### src/rtl/nreg_sipo_deser.sv
// nreg_sipo_deser: serial-in/parallel-out deserializer feeding the N-bit register io_D input.
// Bits are collected into WIDTH-bit words and each finished word sits in a one-entry
// valid/ready buffer; a word that completes while the buffer is full sets a sticky overrun.
// Optional feature macro NREG_DESER_PARITY_EN: each frame carries one trailing even-parity
// bit, completion moves to that bit and an io_parity_err flag is delivered with the word.
module nreg_sipo_deser #(
   parameter int WIDTH     = 8,
   parameter bit MSB_FIRST = 1'b0,
`ifdef NREG_DESER_PARITY_EN
   localparam int FRAME    = WIDTH + 1,
`else
   localparam int FRAME    = WIDTH,
`endif
   localparam int CW       = $clog2(FRAME)
) (
   input  logic             clk,
   input  logic             reset_n,
   input  logic             io_bit_in,
   input  logic             io_bit_valid,
   input  logic             io_sync,
   output logic [WIDTH-1:0] io_D_out,
   output logic             io_valid,
   input  logic             io_ready,
   output logic             io_overrun,
`ifdef NREG_DESER_PARITY_EN
   output logic [CW-1:0]    io_bitcnt,
   output logic             io_parity_err
`else
   output logic [CW-1:0]    io_bitcnt
`endif
);

   typedef enum logic {EMPTY = 1'b0, FULL = 1'b1} state_t;

   localparam logic [CW-1:0] LAST = CW'(FRAME - 1);

   state_t           state_q, state_d;
   logic [WIDTH-1:0] shreg_q, shreg_d;
   logic [WIDTH-1:0] data_q, data_d;
   logic [WIDTH-1:0] shift_nxt, word;
   logic [CW-1:0]    cnt_q, cnt_d;
   logic             ovr_q, ovr_d;
   logic             accept, complete, data_bit;
`ifdef NREG_DESER_PARITY_EN
   logic             par_q, par_d;
   logic             perr_q, perr_d;
   logic             word_perr;
`endif

   // a sync edge never accepts a bit; the last bit of a frame is the completing one
   assign accept    = io_bit_valid & ~io_sync;
   assign complete  = accept & (cnt_q == LAST);
   assign shift_nxt = MSB_FIRST ? {shreg_q[WIDTH-2:0], io_bit_in}
                                : {io_bit_in, shreg_q[WIDTH-1:1]};

`ifdef NREG_DESER_PARITY_EN
   // the parity bit is not shifted: the data word is already whole when it arrives
   assign data_bit  = accept & (cnt_q != LAST);
   assign word      = shreg_q;
   assign word_perr = par_q ^ io_bit_in;
`else
   // the completing bit is part of the word, so the candidate is the shifted value
   assign data_bit  = accept;
   assign word      = shift_nxt;
`endif

   // shift register and bit counter next state; sync or completion restarts the frame
   always_comb begin
      shreg_d = data_bit ? shift_nxt : shreg_q;
      cnt_d   = (io_sync | complete) ? '0 : accept ? cnt_q + CW'(1) : cnt_q;
   end

`ifdef NREG_DESER_PARITY_EN
   // running XOR of the data bits of the current frame
   always_comb begin
      par_d = (io_sync | complete) ? 1'b0 : data_bit ? par_q ^ io_bit_in : par_q;
   end
`endif

   // output buffer FSM: load on completion when empty or when the consumer takes the
   // old word on the same edge, otherwise a completion while full is an overrun
   always_comb begin
      state_d = state_q;
      data_d  = data_q;
      ovr_d   = ovr_q;
`ifdef NREG_DESER_PARITY_EN
      perr_d  = perr_q;
`endif
      case (state_q)
         EMPTY: begin
            if (complete) begin
               state_d = FULL;
               data_d  = word;
`ifdef NREG_DESER_PARITY_EN
               perr_d  = word_perr;
`endif
            end
         end
         FULL: begin
            if (complete && io_ready) begin
               data_d = word;
`ifdef NREG_DESER_PARITY_EN
               perr_d = word_perr;
`endif
            end else if (complete) begin
               ovr_d = 1'b1;
            end else if (io_ready) begin
               state_d = EMPTY;
            end
         end
         default: state_d = EMPTY;
      endcase
   end

   // state registers; reset discards both the partial word and any buffered word
   always_ff @(posedge clk or negedge reset_n) begin
      if (!reset_n) begin
         state_q <= EMPTY;
         shreg_q <= '0;
         data_q  <= '0;
         cnt_q   <= '0;
         ovr_q   <= 1'b0;
      end else begin
         state_q <= state_d;
         shreg_q <= shreg_d;
         data_q  <= data_d;
         cnt_q   <= cnt_d;
         ovr_q   <= ovr_d;
      end
   end

`ifdef NREG_DESER_PARITY_EN
   // parity accumulator and the error flag delivered with each word
   always_ff @(posedge clk or negedge reset_n) begin
      if (!reset_n) begin
         par_q  <= 1'b0;
         perr_q <= 1'b0;
      end else begin
         par_q  <= par_d;
         perr_q <= perr_d;
      end
   end

   assign io_parity_err = perr_q;
`endif

   assign io_D_out   = data_q;
   assign io_valid   = (state_q == FULL);
   assign io_overrun = ovr_q;
   assign io_bitcnt  = cnt_q;

endmodule

### config.mk
export PLATFORM = asap7
export DESIGN_NAME = nreg_sipo_deser
export DESIGN_NICKNAME = d
export VERILOG_FILES = /design/src/rtl/nreg_sipo_deser.sv
export SDC_FILE = /design/constraint.sdc
export NUM_CORES = 1
export LEC_CHECK = 0
export ABC_AREA = 1
export BUFFER_PORTS_ARGS = -buffer_cell BUFx3_ASAP7_75t_R
export CAP_MARGIN = 5
export CORE_AREA = 0.8 0.8 7.8 8
export CORNER = BC
export DETAILED_ROUTE_END_ITERATION = 16
export DIE_AREA = 0 0 8.6 8.8
export GPL_ROUTABILITY_DRIVEN = 0
export HOLD_SLACK_MARGIN = 2.0
export PLACE_DENSITY = 0.52
export RECOVER_POWER = 50
export SYNTH_ARGS = -nofsm -noshare
export SYNTH_HDL_FRONTEND = slang
export SYNTH_SLANG_ARGS = --single-unit
### constraint.sdc
# times in ps, capacitances in fF
create_clock -name clk -period 310 [get_ports clk]
set_input_delay 15.5 -clock clk [delete_from_list [all_inputs] [get_ports clk]]
set_output_delay 15.5 -clock clk [all_outputs]
set_load 2 [all_outputs]
==> results of run 1 <==
-- what timing repair did --
| action | in CTS | in global routing |
|---|---|---|
| setup endpoints to repair | 0 | 0 |
| endpoints found under the hold margin | 23 | 0 |
| hold buffers | 4 | 0 |
-- placed cells by master (no fill, tap or decap) --
| cell type | n |
|---|---|
| INVx1 | 20 |
| NOR2x2 | 3 |
| BUFx2 | 8 |
| BUFx3 | 17 |
| AO21x1 | 10 |
| TIEHIx1 | 20 |
| INVx3 | 2 |
| NAND3x2 | 1 |
| NAND3x1 | 8 |
| DFFASRHQNx1 | 20 |
| NAND2x2 | 1 |
| AND2x2 | 3 |
| OAI21x1 | 8 |
| NAND2x1 | 11 |
| AO32x1 | 1 |
| NOR2x1 | 9 |
| INVx2 | 2 |
-- worst register-to-register path: cells and delay by family, from the launching register on --
kind | cells | stage delay, ps
AND/OR/NAND/NOR | 3 | 75
flip-flops | 1 | 54
AO/OA/AOI/OAI | 1 | 13
-- kinds of logic (layout without fill, tap and decap cells) --
group / after synthesis / in the layout / synth area share (%)
AOI/OAI and AO/OA: 19 / 19 / 12.9
buffers and inverters: 25 / 49 / 8.20
DFF: 20 / 20 / 50.7
other: 1 / 20 / 0.293
and+or+nand+nor: 36 / 36 / 27.9
-- layout make-up --
cell class | instances | area [um^2]
Clock buffer | 3 | 0.219
Fill cell | 261 | 29.6
Inverter | 24 | 1.14
Multi-Input combinational cell | 55 | 6.09
Sequential cell | 20 | 7.58
Tap cell | 52 | 1.52
Tie cell | 20 | 0.875
Timing Repair Buffer | 22 | 1.85
-- stage by stage --
stage	total power [W]	util [%]
6_report	0.000154	39.4
3_5_place_dp	0.000113	38.4
4_1_cts	0.000156	39.4
2_1_floorplan	0.000105	-
5_1_grt	0.000161	39.4
3_3_place_gp	0.000113	38.4
-- path summary, 6_finish.rpt --
kind / slack [ps] / from / end / depth (start not counted)
max: 156 / io_bitcnt[0] / io_D_out[7] / 4
min: 4 / io_bit_valid / io_bitcnt[1] / 3
max reg2reg: 156 / io_bitcnt[0] / io_D_out[7] / 4
min reg2reg: 46 / io_D_out[3] / io_D_out[3] / 3
max in group asynchronous: 285 / reset_n / io_bitcnt[1] / 3
min in group asynchronous: 10 / reset_n / io_D_out[5] / 3
-- metal layers --
layer | up-vias | global-route usage, % | part of all wire (%) | wire, um
M2 | 514 | 9.39 | 41 | 97
M7 | - | 0 | 0 | 0
M6 | 0 | 0 | 0 | 0
M1 | 372 | - | - | -
M4 | 13 | 1.50 | 5.1 | 12
M3 | 28 | 8.59 | 49 | 115
M5 | 0 | 1.95 | 4.2 | 10
-- sequential cells by signal, summed over array words and instances, names as in the netlist --
register	count
io_overrun	1
shreg_q	7
io_bitcnt	3
io_valid	1
io_D_out	8
-- report_power, final --
group          total (W)  switching (W)  internal (W)
Combinational  0.0000337      0.0000199     0.0000138
Sequential     0.0000785     0.00000603     0.0000725
Clock          0.0000421      0.0000288     0.0000133
Total           0.000154      0.0000547     0.0000996
==> flow_summary_export.csv, run 1 <==
group,metric,value,unit
timing,setup_ws,156,ps
worst_setup_path,cp.required,331,ps
timing,slew_violations,0,
logic_synthesis,synth_area_leaders,"DFFASRHQNx1 (51%), NAND3x1 (8.6%), NAND2x1 (6.4%)",
logic_synthesis,async_flop_share,100,%
drt,ant_nets,0,
logic_synthesis,yosysTopAreaCell,"DFFASRHQNx1",
cells_and_area,n_antenna_cell,0,
power_and_ir_drop,peakVddDrop,1550,uV
timing,setup-violations-final,0,
timing,fin_crit_sh,49.7,%
clock_tree,cts-root-buf,"BUFx2",
cells_and_area,nets,152,
placement,placedCellCount,189,
min_path,hold_class,"primary input to register",
floorplan,dieArea,75.7,um^2
worst_setup_path,path_max_fanout,9,
power_and_ir_drop,p_leak,8.68,nW
drt,drcViolationCount,0,
logic_synthesis,ys_seq_elements,20,
logic_synthesis,synth_common_cells,"DFFASRHQNx1 (20), INVx1 (20), NAND2x1 (11)",
logic_synthesis,ys_warn_count,1,
floorplan,pin_count,19,
logic_synthesis,synth_top_area_share,50.7,%
clock_tree,clkLatencyLatePin,34,ps
worst_setup_path,cp_cell_sequence,"NOR2x1, NAND3x2, OAI21x1, NAND2x1",
global_route,grt_pass1_vias,957,
drt,avgViaCountPerCell,4.73,
worst_setup_path,cp_slowest_cell,"DFFASRHQNx1",
logic_synthesis,ys_seq_area_share,50.7,%
worst_setup_path,critical_path_class,"register to register",
timing,rsz0062_at_grt,"false",
power_and_ir_drop,pwr_density_cell,8010,mW/mm^2
global_route,grt_max_degree,21,
worst_setup_path,cp.arrival,175,ps
global_route,grt_pass1_wl,424,um
placement,place_area,18.8,um^2
logic_synthesis,synth_cell_types,16,
logic_synthesis,synth_ff_type,"DFFASRHQNx1",
placement,hpwl,174,um
timing,finalCriticalPeriod,154,ps
drt,dr.pass1.iters,2,
drt,vias,927,
drt,drtIter0Drc,3,
worst_setup_path,crit_buf_inv,0,
cells_and_area,drive_above_1_share,25.7,%
worst_setup_path,cp-start-kind,"register",
global_route,grt_overflow,0,
cells_and_area,design_area,19.3,um^2
run,cap_violations,0,
clock_tree,cts.htree.levels,1,
clock_tree,cts_tree,"done",
timing,setup-tns-final,0,ps
timing,tightestPinTransition,70.2,ps
logic_synthesis,syn_area_per_cell,0.148,um^2
cells_and_area,stdcell_count,196,
cells_and_area,area_growth,29.0,%
logic_synthesis,netlist_area,14.9,um^2
clock_tree,clkTransAtPathRegs,24,ps
placement,dp_slack,160,ps
timing,fin_skew,2.49,ps
floorplan,die_x,8.60,um
clock_tree,cts-resized-gates,0,
timing,timing.slew.headroom,78.1,%
timing,final_hold_viol_count,0,
placement,portBuffers,18,
global_route,grt_usage,4.39,%
clock_tree,clockBufferDepth,2,
worst_setup_path,crit_family,"simple AND/OR/NAND/NOR gates",
clock_tree,numCtsBuffers,3,
worst_setup_path,worst_path_largest_cell_delay,54,ps
floorplan,dieHeight,8.80,um
drt,routed_wl,236,um
timing,hold_ws,3.77,ps
timing,fmax,6490,MHz
logic_synthesis,syn_inst,101,
clock_tree,post_cts.repair.setup_buffers,0,
worst_setup_path,crit_path_end_kind,"register",
floorplan,core,48.9,um^2
floorplan,core.rowCount,26,
clock_tree,cts_num_sinks,20,
floorplan,start_util,30.6,%
drt,wl_per_cell,1.20,um
run_status,outcome,"finished clean",
No activity file was read; power rests on OpenSTA's default activity.
==> inputs of run 2 (changes only) <==
--- a/config.mk
+++ b/config.mk
@@ -5,13 +5,13 @@
 export SDC_FILE = /design/constraint.sdc
 export NUM_CORES = 1
 export LEC_CHECK = 0
-export ABC_AREA = 1
+export ABC_AREA = 0
 export BUFFER_PORTS_ARGS = -buffer_cell BUFx3_ASAP7_75t_R
 export CAP_MARGIN = 5
-export CORE_AREA = 0.8 0.8 7.8 8
+export CORE_AREA = 0.8 0.8 7.4 7.6
 export CORNER = BC
 export DETAILED_ROUTE_END_ITERATION = 16
-export DIE_AREA = 0 0 8.6 8.8
+export DIE_AREA = 0 0 8.2 8.4
 export GPL_ROUTABILITY_DRIVEN = 0
 export HOLD_SLACK_MARGIN = 2.0
 export PLACE_DENSITY = 0.52
==> constraint.sdc (replaced) <==
# times in ps, capacitances in fF
create_clock -name clk -period 148 [get_ports clk]
set_input_delay 7.4 -clock clk [delete_from_list [all_inputs] [get_ports clk]]
set_output_delay 7.4 -clock clk [all_outputs]
set_load 2 [all_outputs]
==> run 2 against run 1 <==
  * The run now ends with setup timing unresolved
  * Combinational power grew 85%
  * Die area is 9.0% lower
  * Synthesized cell count shrank 16%
  * Worst hold slack better by 0.12 ps
  * Clock-buffer cell count is 1 higher
  * Sequential cell count stayed put
  * Critical endpoint is now io_D_out[1]
  * Largest cell class unchanged
==> flow_summary_export.csv, run 2 <==
group,metric,value,unit
cells_and_area,fill_cells,247,
drt,drtIter0Drc,4,
min_path,min_path_cells,4,
placement,portBuffers,18,
global_route,grt_pass1_wl,388,um
logic_synthesis,ys_warn_count,1,
logic_synthesis,yosys.cell_count.top_type,"DFFASRHQNx1",
placement,dp_slack,-3.24,ps
drt,routed_wl,227,um
floorplan,core,44.5,um^2
logic_synthesis,async_flop_share,100,%
cells_and_area,register_area,7.58,um^2
clock_tree,cts.htree.levels,1,
power_and_ir_drop,pwr_density_cell,20600,mW/mm^2
worst_setup_path,startpoint,"io_bitcnt[2]",
worst_setup_path,cp.arrival,175,ps
worst_setup_path,cp.required,169,ps
min_path,hp-start,"io_sync",
drt,vias,897,
global_route,grt_max_degree,21,
floorplan,dieArea,68.9,um^2
placement,hpwl,180,um
min_path,min_to,"io_bitcnt[1]",
power_and_ir_drop,peakVddDrop,3880,uV
drt,ant_nets,0,
clock_tree,cts-root-buf,"BUFx2",
global_route,grt_pass1_vias,908,
cells_and_area,layout_common_cells,"BUFx3 (24), DFFASRHQNx1 (20), TIEHIx1 (20)",
logic_synthesis,syn_area_per_cell,0.158,um^2
floorplan,dieHeight,8.40,um
clock_tree,clkTransAtPathRegs,24,ps
drt,avgViaCountPerCell,4.70,
cells_and_area,n_antenna_cell,0,
logic_synthesis,synth_area_leaders,"DFFASRHQNx1 (57%), AOI21x1 (9.6%), AND2x2 (5.2%)",
timing,setup-violations-final,8,
run,cap_violations,0,
floorplan,start_util,30.1,%
cells_and_area,area_growth,40.6,%
run_status,violations,"setup timing",
cells_and_area,final_core_util,42.4,%
cells_and_area,nets,148,
timing,fmax,6480,MHz
clock_tree,clkLatencyLatePin,33,ps
min_path,hold_class,"primary input to register",
timing,timing.slew.headroom,79.1,%
clock_tree,clockBufferDepth,2,
drt,wl_per_cell,1.19,um
logic_synthesis,netlist_area,13.4,um^2
global_route,grt_usage,4.53,%
logic_synthesis,syn_inst,85,
timing,finalCriticalPeriod,154,ps
worst_setup_path,critical_path_class,"register to register",
timing,tightestPinTransition,67.0,ps
clock_tree,cts_num_sinks,20,
timing,rsz0062_at_grt,"true",
timing,fin_crit_sh,104,%
logic_synthesis,synth_cell_types,21,
logic_synthesis,synth_common_cells,"DFFASRHQNx1 (20), INVx1 (15), AOI21x1 (11)",
logic_synthesis,synth_ff_type,"DFFASRHQNx1",
worst_setup_path,cp-start-kind,"register",
cells_and_area,drive_above_1_share,41.1,%
logic_synthesis,ys_seq_elements,20,
cells_and_area,multi_input_area,4.74,um^2
run_status,outcome,"finished, violations left",
worst_setup_path,crit_path_end_kind,"register",
cells_and_area,largest_register_ffs,8,
drt,dr.pass1.iters,2,
cells_and_area,final_common_cell,"BUFx3",
power_and_ir_drop,p_leak,11.2,nW
global_route,grt_overflow,0,
floorplan,pin_count,19,
worst_setup_path,r2r_slack,-6,ps
clock_tree,numCtsBuffers,3,
clock_tree,cts_tree,"done",
logic_synthesis,ys_seq_area_share,56.6,%
timing,slew_violations,0,
timing,setup_ws,-6.21,ps
clock_tree,cts-resized-gates,0,
worst_setup_path,rr_startpoint,"io_bitcnt[2]",
floorplan,die_x,8.20,um
worst_setup_path,r2r_cells,5,
worst_setup_path,timing.rr.end,"io_D_out[1]",
logic_synthesis,synth_top_area_share,56.6,%
logic_synthesis,yosysTopAreaCell,"DFFASRHQNx1",
timing,fin_skew,2.22,ps
drt,drcViolationCount,0,
worst_setup_path,path_max_fanout,9,
floorplan,core.rowCount,25,
timing,final_hold_viol_count,0,
run 2: cell count changes after synthesis, sizes merged, moves of 7 or more:
cell   previous run  this run
NAND3             9         0
OAI21             8         1
AO21             10         2
INV              24        16
AOI21             0        11
NOR2             12         2
NAND2            12         5
run 2: area by class of cell:
type	count	area share (%)
tie	20	4.64
multi-input combinational	46	25.2
inverter	16	3.95
timing repair buffer	35	16.2
tap	50	7.74
sequential	20	40.2
clock buffer	4	2.09
run 2: worst max-delay path by stage:
stage,endpoint,slack (ps),depth (start not counted)
finish,io_D_out[1],-6,5
global route,io_D_out[1],-10,5
CTS,io_D_out[3],-6,5
detailed placement,io_D_out[1],-3,5
global placement,io_D_out[3],-0.7,5
floorplan,io_D_out[2],-0.5,5
run 2: worst max-delay path: stages (launching register included):
cell         delay, ps
DFFASRHQNx1         45
OR2x2               19
OR5x1               35
BUFx6f              17
AND2x2              16
AOI21x1              8
run 2: stage by stage:
stage | power [W] | cells | TNS [ps] | instance area (um^2) | hold WS, ps
3_3_place_gp | 0.000269 | 177 | -1.93 | 17.7 | 11.3
4_1_cts | 0.000392 | 190 | -35.6 | 18.8 | 3.51
2_1_floorplan | 0.000250 | 104 | -2.93 | 14.2 | -9.50
3_5_place_dp | 0.000269 | 177 | -17.9 | 17.7 | 11.0
6_report | 0.000388 | 191 | -33.8 | 18.8 | 3.89
5_1_grt | 0.000403 | 191 | -59.9 | 18.8 | 3.78
run 2: per-layer routing:
| layer | vias up | wire length [um] | global-route usage [%] |
|---|---|---|---|
| M1 | 356 | - | - |
| M2 | 489 | 89 | 9.52 |
| M3 | 34 | 112 | 9.19 |
| M4 | 18 | 12 | 1.20 |
| M5 | 0 | 13 | 2.25 |
| M6 | 0 | 0 | 0 |
| M7 | - | 0 | 0 |
run 2: cell families after synthesis:
kind of cell	share of synthesized area, %
compound gates	14.1
other cells	0.326
xor+xnor	2.39
simple gates	18.8
flops	56.6
buf+inv	7.73
run 2: power breakdown:
| part | internal (W) | switching, W | total [W] | leakage [nW] |
|---|---|---|---|---|
| Clock | 0.0000579 | 0.0000619 | 0.000120 | 0.283 |
| Sequential | 0.000188 | 0.0000180 | 0.000206 | 2.44 |
| Combinational | 0.0000308 | 0.0000314 | 0.0000623 | 8.45 |
run 2: what timing repair did:
item	in CTS	in global routing
pin swaps	0	0
endpoints found under the hold margin	29	0
endpoints found under the setup margin	8	8
setup buffers	1	1
hold buffers	8	0
==> inputs of run 3 (changes only) <==
--- a/config.mk
+++ b/config.mk
@@ -8,14 +8,15 @@
 export ABC_AREA = 0
 export BUFFER_PORTS_ARGS = -buffer_cell BUFx3_ASAP7_75t_R
 export CAP_MARGIN = 5
-export CORE_AREA = 0.8 0.8 7.4 7.6
+export CORE_AREA = 0.8 0.8 5.9 6.1
 export CORNER = BC
 export DETAILED_ROUTE_END_ITERATION = 16
-export DIE_AREA = 0 0 8.2 8.4
+export DIE_AREA = 0 0 6.7 6.9
 export GPL_ROUTABILITY_DRIVEN = 0
 export HOLD_SLACK_MARGIN = 2.0
-export PLACE_DENSITY = 0.52
+export PLACE_DENSITY = 0.78
 export RECOVER_POWER = 50
+export SETUP_SLACK_MARGIN = 15.0
 export SYNTH_ARGS = -nofsm -noshare
 export SYNTH_HDL_FRONTEND = slang
 export SYNTH_SLANG_ARGS = --single-unit
==> run 3 against run 2 <==
  * The flow still finishes with violations (setup timing)
  * Sequential power about the same
  * Die area down 33%
  * Cell count down 6.3%
  * Design area down 2.0%
  * Via count up 4.3%
  * Critical path type unchanged
  * Critical endpoint is now io_D_out[5]
  * Highest routed layer unchanged
==> flow_summary_export.csv, run 3 (synthesized netlist as in run 2, its figures left out) <==
group,metric,value,unit
run_status,outcome,"finished, violations left",
run_status,violations,"setup timing",
drt,wl_per_cell,1.25,um
worst_setup_path,cp.arrival,173,ps
drt,vias,936,
global_route,grt_max_degree,21,
placement,hpwl,159,um
worst_setup_path,cp_slowest_cell,"DFFASRHQNx1",
min_path,hold_class,"primary input to register",
drt,drtIter0Drc,10,
cells_and_area,layout_common_cells,"BUFx3 (26), DFFASRHQNx1 (20), TIEHIx1 (20)",
global_route,grt_usage,6.58,%
floorplan,pin_count,19,
clock_tree,clkTransAtPathRegs,24,ps
worst_setup_path,cp.required,171,ps
placement,placedCellCount,165,
timing,slew_violations,0,
power_and_ir_drop,power_frac_clock,30.5,%
floorplan,start_util,51.5,%
timing,fmax,6650,MHz
clock_tree,clockBufferDepth,2,
timing,final_hold_viol_count,0,
worst_setup_path,crit_path_end_kind,"register",
cells_and_area,nets,148,
power_and_ir_drop,p_leak,10.8,nW
timing,tightestPinTransition,66.7,ps
worst_setup_path,critical_path_class,"register to register",
power_and_ir_drop,p_seq_share,52.8,%
power_and_ir_drop,power_frac_comb,16.7,%
drt,routed_wl,223,um
power_and_ir_drop,switchingPower,0.000113,W
clock_tree,clkLatencyLatePin,34,ps
worst_setup_path,path_max_fanout,4,
clock_tree,cts.htree.levels,1,
worst_setup_path,cp-start-kind,"register",
timing,timing.slew.headroom,79.1,%
placement,portBuffers,18,
power_and_ir_drop,peakVddDrop,9400,uV
floorplan,core.rowCount,19,
timing,setup-violations-final,7,
timing,fin_skew,2.93,ps
clock_tree,cts-root-buf,"BUFx2",
timing,rsz0062_at_grt,"true",
drt,dr.pass1.iters,2,
drt,ant_nets,0,
floorplan,die_x,6.70,um
cells_and_area,fill_cells,135,
cells_and_area,largest_register_ffs,8,
clock_tree,numCtsBuffers,3,
power_and_ir_drop,p_int,0.000279,W
cells_and_area,final_common_cell,"BUFx3",
global_route,grt_pass1_wl,380,um
timing,finalCriticalPeriod,150,ps
worst_setup_path,crit_family,"simple AND/OR/NAND/NOR gates",
floorplan,dieHeight,6.90,um
power_and_ir_drop,power,0.000391,W
clock_tree,cts_num_sinks,20,
cells_and_area,area_growth,37.8,%
floorplan,dieArea,46.2,um^2
global_route,grt_pass1_vias,922,
worst_setup_path,crit_buf_inv,0,
worst_setup_path,worst_path_largest_cell_delay,45,ps
run,cap_violations,0,
cells_and_area,n_antenna_cell,0,
timing,setup_ws,-2.30,ps
drt,drcViolationCount,0,
floorplan,core,26.0,um^2
timing,fin_crit_sh,102,%
power_and_ir_drop,pwr_density_cell,21200,mW/mm^2
cells_and_area,stdcell_count,179,
drt,avgViaCountPerCell,5.23,
power_and_ir_drop,swShare,28.8,%
clock_tree,cts_tree,"done",
global_route,grt_overflow,0,
worst_setup_path,cp_cell_sequence,"OR2x2, OR5x1, AND2x2, AOI21x1",
cells_and_area,drive_above_1_share,42.6,%
[run 3: worst paths after layout]
| check | startpoint | end | slack [ps] | cells after the start |
|---|---|---|---|---|
| worst max-delay path | io_bitcnt[2] | io_D_out[5] | -2 | 4 |
| worst min-delay path | io_sync | io_bitcnt[1] | 4 | 4 |
| worst max register to register | io_bitcnt[2] | io_D_out[5] | -2 | 4 |
| worst min register to register | io_overrun | io_overrun | 37 | 1 |
| max in group asynchronous | reset_n | io_D_out[5] | 120 | 4 |
| min in group asynchronous | reset_n | shreg_q[4] | 12 | 4 |
[run 3: per-stage QoR]
step	area (um^2)	setup slack, ps	hold WS, ps	utilization (%)	TNS, ps
2_1_floorplan	14.2	-0.0217	-9.50	-	-0.0217
3_3_place_gp	17.2	-9.47	11.3	66.2	-69.1
6_report	18.5	-2.30	4.05	70.9	-8.07
4_1_cts	18.4	-1.84	3.58	70.8	-7.90
3_5_place_dp	17.2	-12.2	11.0	66.2	-86.0
5_1_grt	18.5	-5.91	3.39	70.9	-33.8
[run 3: metal layers]
metal  up-vias  GRT usage (%)  wire length [um]
M5           0           2.92                10
M2         510           13.5                75
M7           -              0                 0
M3          49           13.7               118
M1         360              -                 -
M4          17           2.09                19
M6           0              0                 0
[run 3: cell type report]
type                       count  area [um^2]  share of cell area [%]
sequential                    20         7.58                    41.1
multi-input combinational     47         4.87                    26.4
timing repair buffer          34         2.86                    15.5
tap                           38         1.11                    6.00
tie                           20        0.875                    4.74
inverter                      16        0.773                    4.19
clock buffer                   4        0.394                    2.13
[run 3: power by group through the flow]
stage          Sequential (W)  Clock, W  Combinational [W]
4_1_cts              0.000206  0.000121          0.0000650
6_report             0.000207  0.000119          0.0000655
2_1_floorplan        0.000210         0          0.0000399
3_3_place_gp         0.000211         0          0.0000587
3_5_place_dp         0.000211         0          0.0000591
5_1_grt              0.000208  0.000127          0.0000691
[run 3: worst min-delay path, cell delays in order]
cell and delay (ps):
BUFx3 10, INVx1 6, BUFx3 16, AND3x1 12
[run 3: repair_timing]
| action | in CTS | in global routing |
|---|---|---|
| setup endpoints to repair | 11 | 13 |
| setup buffers | 2 | 0 |
| resized for setup | 1 | 2 |
| hold endpoints to repair | 24 | 0 |
| hold buffers | 7 | 0 |
| pin swaps | 7 | 1 |
| gates cloned | 1 | 0 |
